## config.mk

```make
export PLATFORM = ihp-sg13g2
export DESIGN_NAME = inst_prefetch_queue
export DESIGN_NICKNAME = d
export VERILOG_FILES = /design/src/rtl/inst_prefetch_queue.sv
export SDC_FILE = /design/constraint.sdc
export NUM_CORES = 1
export LEC_CHECK = 0
export BUFFER_PORTS_ARGS = -buffer_cell sg13g2_buf_2
export CAP_MARGIN = 10
export CORE_MARGIN = 22
export CORE_UTILIZATION = 62
export CTS_CLUSTER_DIAMETER = 150
export DETAILED_ROUTE_END_ITERATION = 8
export PLACE_DENSITY = 0.83
export SETUP_SLACK_MARGIN = 0.1
export SLEW_MARGIN = 0
export SYNTH_ARGS = -nofsm -noshare
export SYNTH_HDL_FRONTEND = slang
export SYNTH_SLANG_ARGS = --single-unit
```

## constraint.sdc

```tcl
create_clock -name clk -period 1.7 [get_ports clk]
set_input_delay 0.17 -clock clk [delete_from_list [all_inputs] [get_ports clk]]
set_output_delay 0.17 -clock clk [all_outputs]
set_load 0.03 [all_outputs]
```

## src/rtl/inst_prefetch_queue.sv

```systemverilog
// Instruction prefetch queue: one byte pushed per cycle, 1..PEEK bytes retired per pull, single-cycle flush.
// Outputs depend only on registered state; overrun/underrun pulse for the cycle after a rejected request.
module inst_prefetch_queue #(
  parameter int DATA_W = 8,
  parameter int DEPTH  = 16,
  parameter int PEEK   = 3
) (
  input  logic                       clk,
  input  logic                       queue_reset_n,
  input  logic                       queue_flush,
  input  logic [DATA_W-1:0]          queue_in,
  input  logic                       queue_push,
  input  logic                       queue_pull,
  input  logic [$clog2(PEEK+1)-1:0]  queue_pull_len,
  output logic [PEEK*DATA_W-1:0]     queue_out,
  output logic [$clog2(DEPTH+1)-1:0] queue_count,
  output logic                       queue_empty,
  output logic                       queue_full,
  output logic                       queue_overrun,
  output logic                       queue_underrun
);

  localparam int PW = $clog2(DEPTH);
  localparam int CW = $clog2(DEPTH + 1);
  localparam int LW = $clog2(PEEK + 1);
  localparam logic [CW-1:0] DEPTH_C = CW'(DEPTH);
  localparam logic [LW-1:0] PEEK_C  = LW'(PEEK);

  logic [DATA_W-1:0] storage [DEPTH];
  logic [PW-1:0]     ptr_s;
  logic [PW-1:0]     ptr_e;
  logic [CW-1:0]     count;
  logic              overrun;
  logic              underrun;

  logic              push_acc;
  logic              pull_req;
  logic              pull_ok;
  logic              pull_rej;
  logic [CW-1:0]     pull_amt;
  logic [CW-1:0]     count_next;
  logic [PW-1:0]     ptr_s_next;

  always_comb begin
    push_acc   = queue_push && (count != DEPTH_C);
    pull_req   = queue_pull && (queue_pull_len != '0);
    pull_ok    = pull_req && (queue_pull_len <= PEEK_C) && (CW'(queue_pull_len) <= count);
    pull_rej   = pull_req && !pull_ok;
    pull_amt   = pull_ok ? CW'(queue_pull_len) : '0;
    // A push is only accepted below DEPTH, so count+push never exceeds DEPTH and CW bits suffice.
    count_next = count + CW'(push_acc) - pull_amt;
    ptr_s_next = ptr_s + PW'(pull_amt);
  end

  always_ff @(posedge clk) begin
    if (!queue_reset_n) begin
      ptr_s    <= '0;
      ptr_e    <= '0;
      count    <= '0;
      overrun  <= 1'b0;
      underrun <= 1'b0;
    end else if (queue_flush) begin
      ptr_s    <= '0;
      ptr_e    <= '0;
      count    <= '0;
      overrun  <= 1'b0;
      underrun <= 1'b0;
    end else begin
      if (push_acc)
        ptr_e <= ptr_e + PW'(1);
      ptr_s    <= ptr_s_next;
      count    <= count_next;
      overrun  <= queue_push && !push_acc;
      underrun <= pull_rej;
    end
  end

  always_ff @(posedge clk) begin
    if (queue_reset_n && !queue_flush && push_acc)
      storage[ptr_e] <= queue_in;
  end

  // Bytes beyond the current occupancy read as zero so stale storage never reaches the decoder.
  always_comb begin
    queue_out = '0;
    for (int i = 0; i < PEEK; i++) begin
      if (CW'(i) < count)
        queue_out[i*DATA_W +: DATA_W] = storage[ptr_s + PW'(i)];
    end
  end

  assign queue_count    = count;
  assign queue_empty    = (count == '0);
  assign queue_full     = (count == DEPTH_C);
  assign queue_overrun  = overrun;
  assign queue_underrun = underrun;

endmodule

```

==> flow_summary.yaml, run 1 <==
routing:
  totalWireLength_um: 43900
  drcViolationCount: 0
  post_drt_wl_per_cell_um: 42.6
  drtPass1Iterations: 4
  num_vias: 7757
  drtAntennaViolNets: 0
  drt_iter0_drc: 1030
  viasPerCell: 7.52
power_and_ir_drop:
  combPwrFrac_pct: 7.3
  clockPowerShare_pct: 42.9
  swShare_pct: 17.7
  peakVddDrop_v: 0.00530
  switchingPower_uw: 1700
  p_per_area_mw_per_mm2: 458
  leakagePower_uw: 0.509
  pwr-share-seq_pct: 49.8
  internal-power_uw: 7890
  p_total_uw: 9580
placed_design:
  dp_hpwl_um: 25800
  portBuffers: 47
  gp_congestion: 0.508
logic_synthesis:
  synth_compound_gate_area_share_pct: 3.49
  yosys.cell_types.count: 36
  netlist_area_sq_mm: 0.0163
  muxShareOfSynthArea_pct: 37.2
  synthXorXnorAreaFrac_pct: 1.43
  synth_comb_area_leader: "multiplexers"
  ys_seq_elements: 143
  synthSimpleGateAreaFrac_pct: 8.64
  yosysSeqAreaShare_pct: 43.1
  yosys_warnings: 1
  syn_area_per_cell_sq_um: 23.1
  syn-instance-count: 704
clocking:
  cts-root-buf: "buf_8"
  clk_pin_slew_ns: 0.03
  tritoncts: "built"
  cts-buffers-inserted: 49
  cts_max_level: 5
  clock_latency_ns: 0.38
  clock_sinks: 143
  cts_buffer_depth: 3
grt:
  grt_pass1_wl_um: 55700
  grt_pass1_vias: 7049
  grt_use_total_pct: 11.9
  antenna_found_initial: 0
  gr-total-overflow: 0
  grt_max_degree: 17
outcome:
  status: "finished with violations"
  violations: "fanout limit, setup timing"
setup_path:
  rr_startpoint: "queue_count[2]"
  r2r-end: "storage[11][7]"
  cp_max_fo: 7
  slowest_stage: "mux4_1"
  cp-start-kind: "flop"
  crit_required_ns: 1.53
  cp.arrival_ns: 1.74
  rrSetupSlack_ns: 0.13
  end_kind: "output pin"
  cpPeakStageDelay_ns: 0.29
  r2r_cells: 7
  crit_chain: "buf_2, buf_8, buf_16, buf_16, buf_1, mux4_1, mux4_1, nor2b_1, buf_2"
  path_class: "reg -> out"
  startpoint: "ptr_s[0]"
hold_path:
  whs_path_depth: 2
  hold_path.class: "in -> reg"
  worstHoldStart: "queue_in[4]"
  hold_end: "storage[14][4]"
sta:
  max_freq_mhz: 523
  slew_viol_final: 0
  timing.final.hold_violations: 0
  worst_pin_slew_ns: 0.322
  setup_violations: 18
  slew_headroom_pct: 87.2
  rsz0062_at_grt: "yes"
  fanout_violations: 1
  setup_slack_ns: -0.212
  clock_skew_ns: 0.00638
  fin_crit_ns: 1.91
  period_share_pct: 112
final_layout:
  nNetsFinal: 1033
  syn_to_final_growth_pct: 28.6
  diodes: 0
  final_util_pct: 81.4
  drive_above_1_share_pct: 21.9
die:
  start_util_pct: 63.3
  die_y_um: 206
  die-area_sq_mm: 0.0424
  die_x_um: 206
  rows: 42
  taps: 0
  coreArea_sq_mm: 0.0257
  io_pins: 48
flow_run:
  cap_violations: 0
==> power by group through the flow <==
stage / registers (uW) / logic (uW) / clock network, uW
finish: 4770 / 699 / 4110
detailed placement: 4800 / 569 / 0
CTS: 4760 / 616 / 4070
floorplan: 4770 / 456 / 0
global route: 4780 / 736 / 4270
global placement: 4790 / 553 / 0
==> through the flow <==
stage	hold WS, ns	instance area [sq um]	instances	TNS (ns)	setup WS, ns
6_report	0.0389	20900	1031	-1.78	-0.212
2_1_floorplan	0.281	17300	846	0	0.140
5_1_grt	0.0160	20900	1031	-3.39	-0.287
3_5_place_dp	0.325	17800	924	0	0.181
4_1_cts	0.00236	20300	1006	-0.627	-0.0579
3_3_place_gp	0.319	17800	924	0	0.215
==> registers in the layout, indices dropped and copies added, names as in the netlist <==
signal,count
ptr_e,4
ptr_s,4
queue_count,5
queue_overrun,1
queue_underrun,1
storage,128
==> logic make-up (layout without fill, tap and decap cells) <==
kind of cell,after synthesis,in the layout
AND/OR/NAND/NOR,158,158
buffers and inverters,91,276
XOR/XNOR,16,16
other,1,143
multiplexers,239,239
flip-flops,143,143
AO/OA/AOI/OAI,56,56
==> worst max-delay path: cells and delay by family (launching register included) <==
| kind | cells | cell delay (ns) |
|---|---|---|
| simple gates | 1 | 0.08 |
| buf+inv | 6 | 0.55 |
| flops | 1 | 0.21 |
| mux | 2 | 0.52 |
==> cells in the final DEF (no fill, tap or decap), types with 18 or more instances in the layout <==
cell and n:
buf_8 69, inv_1 22, mux4_1 86, buf_16 29
buf_2 63, tiehi 143, nand2_1 22, dfrbpq_1 139
mux2_1 152, buf_1 72, o21ai_1 19, nor2_1 41
a21oi_1 18
==> worst max path at each step <==
stage / cells after the start / slack (ns) / end
after floorplan: 5 / 0.14 / queue_out[0]
after global placement: 8 / 0.22 / queue_out[16]
after detailed placement: 8 / 0.18 / queue_out[16]
after CTS: 7 / -0.06 / queue_out[13]
after global routing: 9 / -0.29 / queue_out[4]
final: 9 / -0.21 / queue_out[4]
==> repair_timing <==
action	in CTS	in global routing
gates cloned	0	0
hold endpoints to repair	3	1
gates resized for setup	116	55
pin swaps	10	14
setup buffers	15	24
hold buffers	3	1
setup endpoints to repair	25	26
==> area by class of cell <==
| type | count | area, sq um |
|---|---|---|
| multi-input cells | 469 | 8410 |
| flip-flops and latches | 143 | 7010 |
| fillers | 791 | 4770 |
| repair buffers | 202 | 2800 |
| clock buffers | 49 | 1500 |
| tie cells | 143 | 1040 |
| clock inverters | 15 | 81.6 |
| inverters | 10 | 59.9 |
==> synthesized netlist by cell type <==
library cell  number  area, sq um
nor3_1            13          118
nor3_2             2         32.7
nor2_2             3         32.7
or3_1              3         38.1
inv_2              1         7.26
nor4_1             2         21.8
o21ai_1           19          172
or2_1              1         9.07
nor4_2             2         43.5
nor2_1            46          334
nand2_1           23          167
nor2b_2            2         25.4
nand2_2            2         21.8
and3_1             2         25.4
tiehi              1         7.26
buf_2             27          245
dfrbpq_1         143         7010
mux4_1            86         3280
xor2_1             3         43.5
a21oi_2            1         14.5
nand3b_1           3         38.1
buf_8              6          142
nand2b_1           8         72.6
a221oi_1           9          131
buf_1             34          247
nor2b_1           27          245
mux2_1           153         2780
nand3_1            9         81.6
nand4_1            4         43.5
a22oi_1            3         32.5
buf_16             3          136
xnor2_1           13          189
buf_4             11          160
inv_1              9         49.0
a21oi_1           24          218
and2_1             6         54.4
==> routing by layer <==
metal | up-vias | track usage (%) | wire [um]
Metal5 | - | 0.0247 | 158
Metal4 | 25 | 1.21 | 5300
Metal3 | 617 | 17.2 | 16700
Metal2 | 3790 | 30.8 | 21800
Metal1 | 3325 | - | -
(Power assumes the default switching activity.)
==> run 2, diff against run 1 <==
--- a/config.mk
+++ b/config.mk
@@ -7,7 +7,7 @@
 export LEC_CHECK = 0
 export BUFFER_PORTS_ARGS = -buffer_cell sg13g2_buf_2
 export CAP_MARGIN = 10
-export CORE_MARGIN = 22
+export CORE_MARGIN = 30
 export CORE_UTILIZATION = 62
 export CTS_CLUSTER_DIAMETER = 150
 export DETAILED_ROUTE_END_ITERATION = 8
==> run 2 against run 1 <==
  * The run still ends with fanout limit, setup timing unresolved
  * First-iteration DRC count shrank 45%
  * Setup slack gained 0.074 ns
  * Global-route usage shrank 1.7 points
  * Combinational power shrank 3.4%
  * Fmax grew 4.0%
  * Wire length shrank 7.6%
  * Clock power is essentially flat
  * Critical endpoint is now queue_out[9]
  * Highest routed layer unchanged
==> flow_summary.yaml, run 2 (synthesis results as in run 1) <==
setup_path:
  crit_path_frequent_cell: "buf_8"
  cp_max_fo: 7
  crit_chain: "buf_1, nand3_1, xnor2_1, buf_8, mux4_1, nor2b_2, buf_8"
  cp.arrival_ns: 1.67
  cpPeakStageDelay_ns: 0.25
  end_kind: "output pin"
  critPathTopFamily: "buffers and inverters"
  crit_required_ns: 1.53
  path_class: "reg -> out"
  slowest_stage: "mux4_1"
  cp-start-kind: "flop"
  crit_buf_inv: 3
grt:
  antenna_found_initial: 0
  grt_use_total_pct: 10.1
  gr-total-overflow: 0
  grt_pass1_wl_um: 55800
  grt_pass1_vias: 7105
  grt_max_degree: 17
outcome:
  status: "finished with violations"
  violations: "fanout limit, setup timing"
sta:
  worst_pin_slew_ns: 0.289
  setup_violations: 24
  period_share_pct: 108
  setup_slack_ns: -0.138
  fin_crit_ns: 1.84
  hold-worst-slack_ns: 0.0219
  tns_ns: -1.66
  slew_headroom_pct: 88.5
  fanout_violations: 1
  clock_skew_ns: 0.00627
  rsz0062_at_grt: "yes"
  max_freq_mhz: 544
  slew_viol_final: 0
  timing.final.hold_violations: 0
final_layout:
  most-common-layout-cells: "mux2_1 (152), tiehi (143), dfrbpq_1 (139)"
  diodes: 0
  finalInstanceArea_sq_mm: 0.0207
  nNetsFinal: 1024
  max_flop_register: "storage"
  largest_reg_flops: 128
  layout_commonest_cell: "mux2_1"
  drive_above_1_share_pct: 24.2
  final_util_pct: 80.8
  syn_to_final_growth_pct: 27.3
die:
  die_y_um: 222
  rows: 42
  die-area_sq_mm: 0.0492
  io_pins: 48
  coreArea_sq_mm: 0.0256
  taps: 0
  die_x_um: 222
  start_util_pct: 63.5
routing:
  drtPass1Iterations: 5
  post_drt_wl_per_cell_um: 39.7
  totalWireLength_um: 40500
  drt_iter0_drc: 569
  dr_wl_metal4_um: 4500
  drcViolationCount: 0
  drtAntennaViolNets: 0
  wl_metal3_um: 16100
  viasPerCell: 7.24
  num_vias: 7404
  metal2_length_um: 19800
clocking:
  cts_max_level: 5
  clock_sinks: 143
  clock_latency_ns: 0.38
  cts-buffers-inserted: 49
  cts_buffer_depth: 3
  cts-root-buf: "buf_8"
  clk_pin_slew_ns: 0.03
  tritoncts: "built"
placed_design:
  dpl-instance-area_sq_mm: 0.0178
  gp_congestion: 0.505
  portBuffers: 47
  dp_hpwl_um: 25800
power_and_ir_drop:
  p_per_area_mw_per_mm2: 460
  leakagePower_uw: 0.509
  p_total_uw: 9520
  peakVddDrop_v: 0.00618
hold_path:
  hold_path.class: "in -> reg"
flow_run:
  cap_violations: 0
[run 2: cell count changes in the layout (fill, tap and decap cells not counted), moves of 2 or more]
cell     delta
a21oi_1     -2
a21oi_2     +2
buf_1      -13
buf_16      -7
buf_4      +15
buf_8       -4
nor2_1      -7
nor2_2      +7
nor2b_1     -3
nor2b_2     +3
nor3_1      -4
nor3_2      +4
[run 2: where the power goes]
part / switching, uW / total, uW / internal, uW
registers: 72.4 / 4760 / 4690
logic: 297 / 675 / 378
clock network: 1270 / 4080 / 2820
[run 2: routing by layer]
| metal | track usage [%] | part of all wire [%] |
|---|---|---|
| Metal2 | 25.8 | 49 |
| Metal3 | 14.6 | 40 |
| Metal4 | 1.49 | 11 |
| Metal5 | 0 | 0.31 |
[run 2: path summary, 6_finish.rpt]
| kind | start | end | slack [ns] | cells past startpoint |
|---|---|---|---|---|
| max reg2reg | queue_count[1] | storage[12][4] | 0.15 | 6 |
| min reg2reg | storage[6][3] | storage[6][3] | 0.33 | 1 |
| min | queue_in[4] | storage[9][4] | 0.02 | 2 |
| max | ptr_s[0] | queue_out[9] | -0.14 | 7 |
[run 2: through the flow]
stage	instances	worst slack, ns
floorplan	846	0.140
global placement	928	0.182
detailed placement	928	0.166
CTS	1008	-0.0221
global route	1022	-0.223
finish	1022	-0.138
[run 2: area by class of cell]
class	count	area [sq um]
Multi-Input combinational cell	469	8490
Sequential cell	143	7010
Fill cell	791	4910
Timing Repair Buffer	193	2510
Clock buffer	49	1500
Tie cell	143	1040
Clock inverter	15	81.6
Inverter	10	59.9
[run 2: repair_timing]
item                                   CTS  global route
pin swaps                               12            15
setup buffers                           12            14
resized for setup                      116            57
hold buffers                             4             0
endpoints found under the hold margin    5             0
setup endpoints to repair               25            41
==> run 3, diff against run 2 <==
--- a/config.mk
+++ b/config.mk
@@ -8,10 +8,10 @@
 export BUFFER_PORTS_ARGS = -buffer_cell sg13g2_buf_2
 export CAP_MARGIN = 10
 export CORE_MARGIN = 30
-export CORE_UTILIZATION = 62
+export CORE_UTILIZATION = 55
 export CTS_CLUSTER_DIAMETER = 150
 export DETAILED_ROUTE_END_ITERATION = 8
-export PLACE_DENSITY = 0.83
+export PLACE_DENSITY = 0.75
 export SETUP_SLACK_MARGIN = 0.1
 export SLEW_MARGIN = 0
 export SYNTH_ARGS = -nofsm -noshare
==> run 3 against run 2 <==
  * The run still ends with fanout limit, setup timing unresolved
  * Sequential power barely moved
  * Combinational power fell by 2%
  * Largest cell class unchanged
  * Clock-buffer cell count did not move
  * Largest power group unchanged
==> flow_summary.yaml, run 3 (synthesis results as in run 1) <==
final_layout:
  max_flop_register: "storage"
  layout_commonest_cell: "mux2_1"
  diodes: 0
  syn_to_final_growth_pct: 28.6
  nNetsFinal: 1033
  most-common-layout-cells: "mux2_1 (153), tiehi (143), dfrbpq_1 (140)"
  drive_above_1_share_pct: 22.0
  largest_reg_flops: 128
grt:
  gr-total-overflow: 0
  grt_use_total_pct: 8.76
  grt_pass1_wl_um: 53400
  grt_max_degree: 17
  grt_pass1_vias: 6975
  antenna_found_initial: 0
sta:
  fin_crit_ns: 1.79
  setup_slack_ns: -0.0904
  rsz0062_at_grt: "yes"
  tns_ns: -0.512
  max_freq_mhz: 559
  slew_headroom_pct: 86.5
  worst_pin_slew_ns: 0.339
  period_share_pct: 105
  fanout_violations: 1
  timing.final.hold_violations: 0
  slew_viol_final: 0
  setup_violations: 11
  clock_skew_ns: 0.00937
setup_path:
  rrSetupSlack_ns: 0.22
  r2r-end: "queue_count[3]"
  path_class: "reg -> out"
  endpoint: "queue_out[23]"
  rr_startpoint: "queue_count[0]"
  r2r_cells: 7
  cp-start-kind: "flop"
  crit_required_ns: 1.53
  cp.arrival_ns: 1.62
  startpoint: "ptr_s[0]"
  end_kind: "output pin"
  cp_max_fo: 7
routing:
  num_vias: 6892
  wl_metal3_um: 15300
  metal2_length_um: 19300
  post_drt_wl_per_cell_um: 35.9
  viasPerCell: 6.68
  drtPass1Iterations: 4
  drt_iter0_drc: 456
  drtAntennaViolNets: 0
  drcViolationCount: 0
  totalWireLength_um: 37000
  dr_wl_metal4_um: 2440
clocking:
  clk_pin_slew_ns: 0.03
  clock_latency_ns: 0.37
  cts_max_level: 5
  cts_buffer_depth: 3
  tritoncts: "built"
  cts-buffers-inserted: 49
  cts-root-buf: "buf_8"
  clock_sinks: 143
power_and_ir_drop:
  internal-power_uw: 7890
  switchingPower_uw: 1600
  p_per_area_mw_per_mm2: 454
  swShare_pct: 16.9
  pwr-share-seq_pct: 50.2
  leakagePower_uw: 0.702
  peakVddDrop_v: 0.00797
  clockPowerShare_pct: 42.8
  combPwrFrac_pct: 7.0
hold_path:
  hold_path.class: "in -> reg"
  whs_path_depth: 3
flow_run:
  cap_violations: 0
placed_design:
  pre_cts_slack_ns: 0.149
  dp_hpwl_um: 26300
  gp_congestion: 0.519
  portBuffers: 47
die:
  die_y_um: 232
  start_util_pct: 55.8
  coreArea_sq_mm: 0.0291
  die_x_um: 232
  io_pins: 48
  die-area_sq_mm: 0.0538
  rows: 45
  taps: 0
outcome:
  violations: "fanout limit, setup timing"
  status: "finished with violations"
[run 3: changes by cell type in the layout (fill, tap and decap cells not counted), moves of 4 or more]
cell	before	now
nor2b_1	11	18
buf_16	22	28
a21oi_1	16	20
nor2b_2	18	11
buf_2	63	67
dlygate4sd3_1	4	8
buf_4	29	18
a21oi_2	9	5
buf_1	59	63
[run 3: per-stage QoR]
stage	power [uW]	instance area, sq um	util, %	cells	hold slack (ns)
global placement	5350	17900	61.5	931	0.320
finish	9490	20900	71.7	1031	0.0437
detailed placement	5370	17900	61.5	931	0.324
floorplan	5230	17300	-	846	0.281
CTS	9460	20300	69.7	1011	0.000286
global route	9720	20900	71.7	1031	0.0246
[run 3: worst min-delay path by stage]
stage,startpoint,end,slack [ns]
2_1_floorplan,queue_pull,queue_underrun,0.28
3_3_place_gp,storage[2][0],storage[2][0],0.32
3_5_place_dp,storage[1][2],storage[1][2],0.32
4_1_cts,queue_in[7],storage[4][7],0.0003
5_1_grt,queue_push,queue_overrun,0.02
6_report,queue_push,queue_overrun,0.04
[run 3: cell type report]
class | instances | area [sq um]
tie | 143 | 1040
multi-input combinational | 469 | 8410
inverter | 10 | 58.1
fill | 1162 | 8250
clock inverter | 15 | 81.6
sequential | 143 | 7010
timing repair buffer | 202 | 2800
clock buffer | 49 | 1500
[run 3: worst max-delay path, cell delays in order, from the launching register on]
cell and delay [ns]:
dfrbpq_2 0.21, buf_8 0.10, buf_16 0.08, mux4_1 0.24, nand2_1 0.09, o21ai_1 0.07
nand2_1 0.08, a221oi_1 0.20, buf_2 0.18
[run 3: metal layers]
layer	global-route usage [%]	vias up	share of wire (%)
Metal1	-	3313	-
Metal2	22.3	3262	52
Metal3	13.2	317	41
Metal4	0.579	0	6.6
Metal5	0	-	0
[run 3: power groups by stage]
| stage | clock, uW | sequential (uW) | combinational, uW |
|---|---|---|---|
| 6_report | 4070 | 4770 | 661 |
| 5_1_grt | 4240 | 4770 | 701 |
| 4_1_cts | 4070 | 4760 | 623 |
| 3_5_place_dp | 0 | 4800 | 571 |
| 3_3_place_gp | 0 | 4790 | 559 |
| 2_1_floorplan | 0 | 4770 | 456 |
[run 3: what timing repair did]
| item | 4_1_cts | 5_1_grt |
|---|---|---|
| setup buffers | 9 | 19 |
| resized for setup | 94 | 52 |
| hold buffers | 7 | 1 |
| pin swaps | 11 | 13 |
| setup endpoints to repair | 25 | 34 |
| hold endpoints to repair | 8 | 2 |
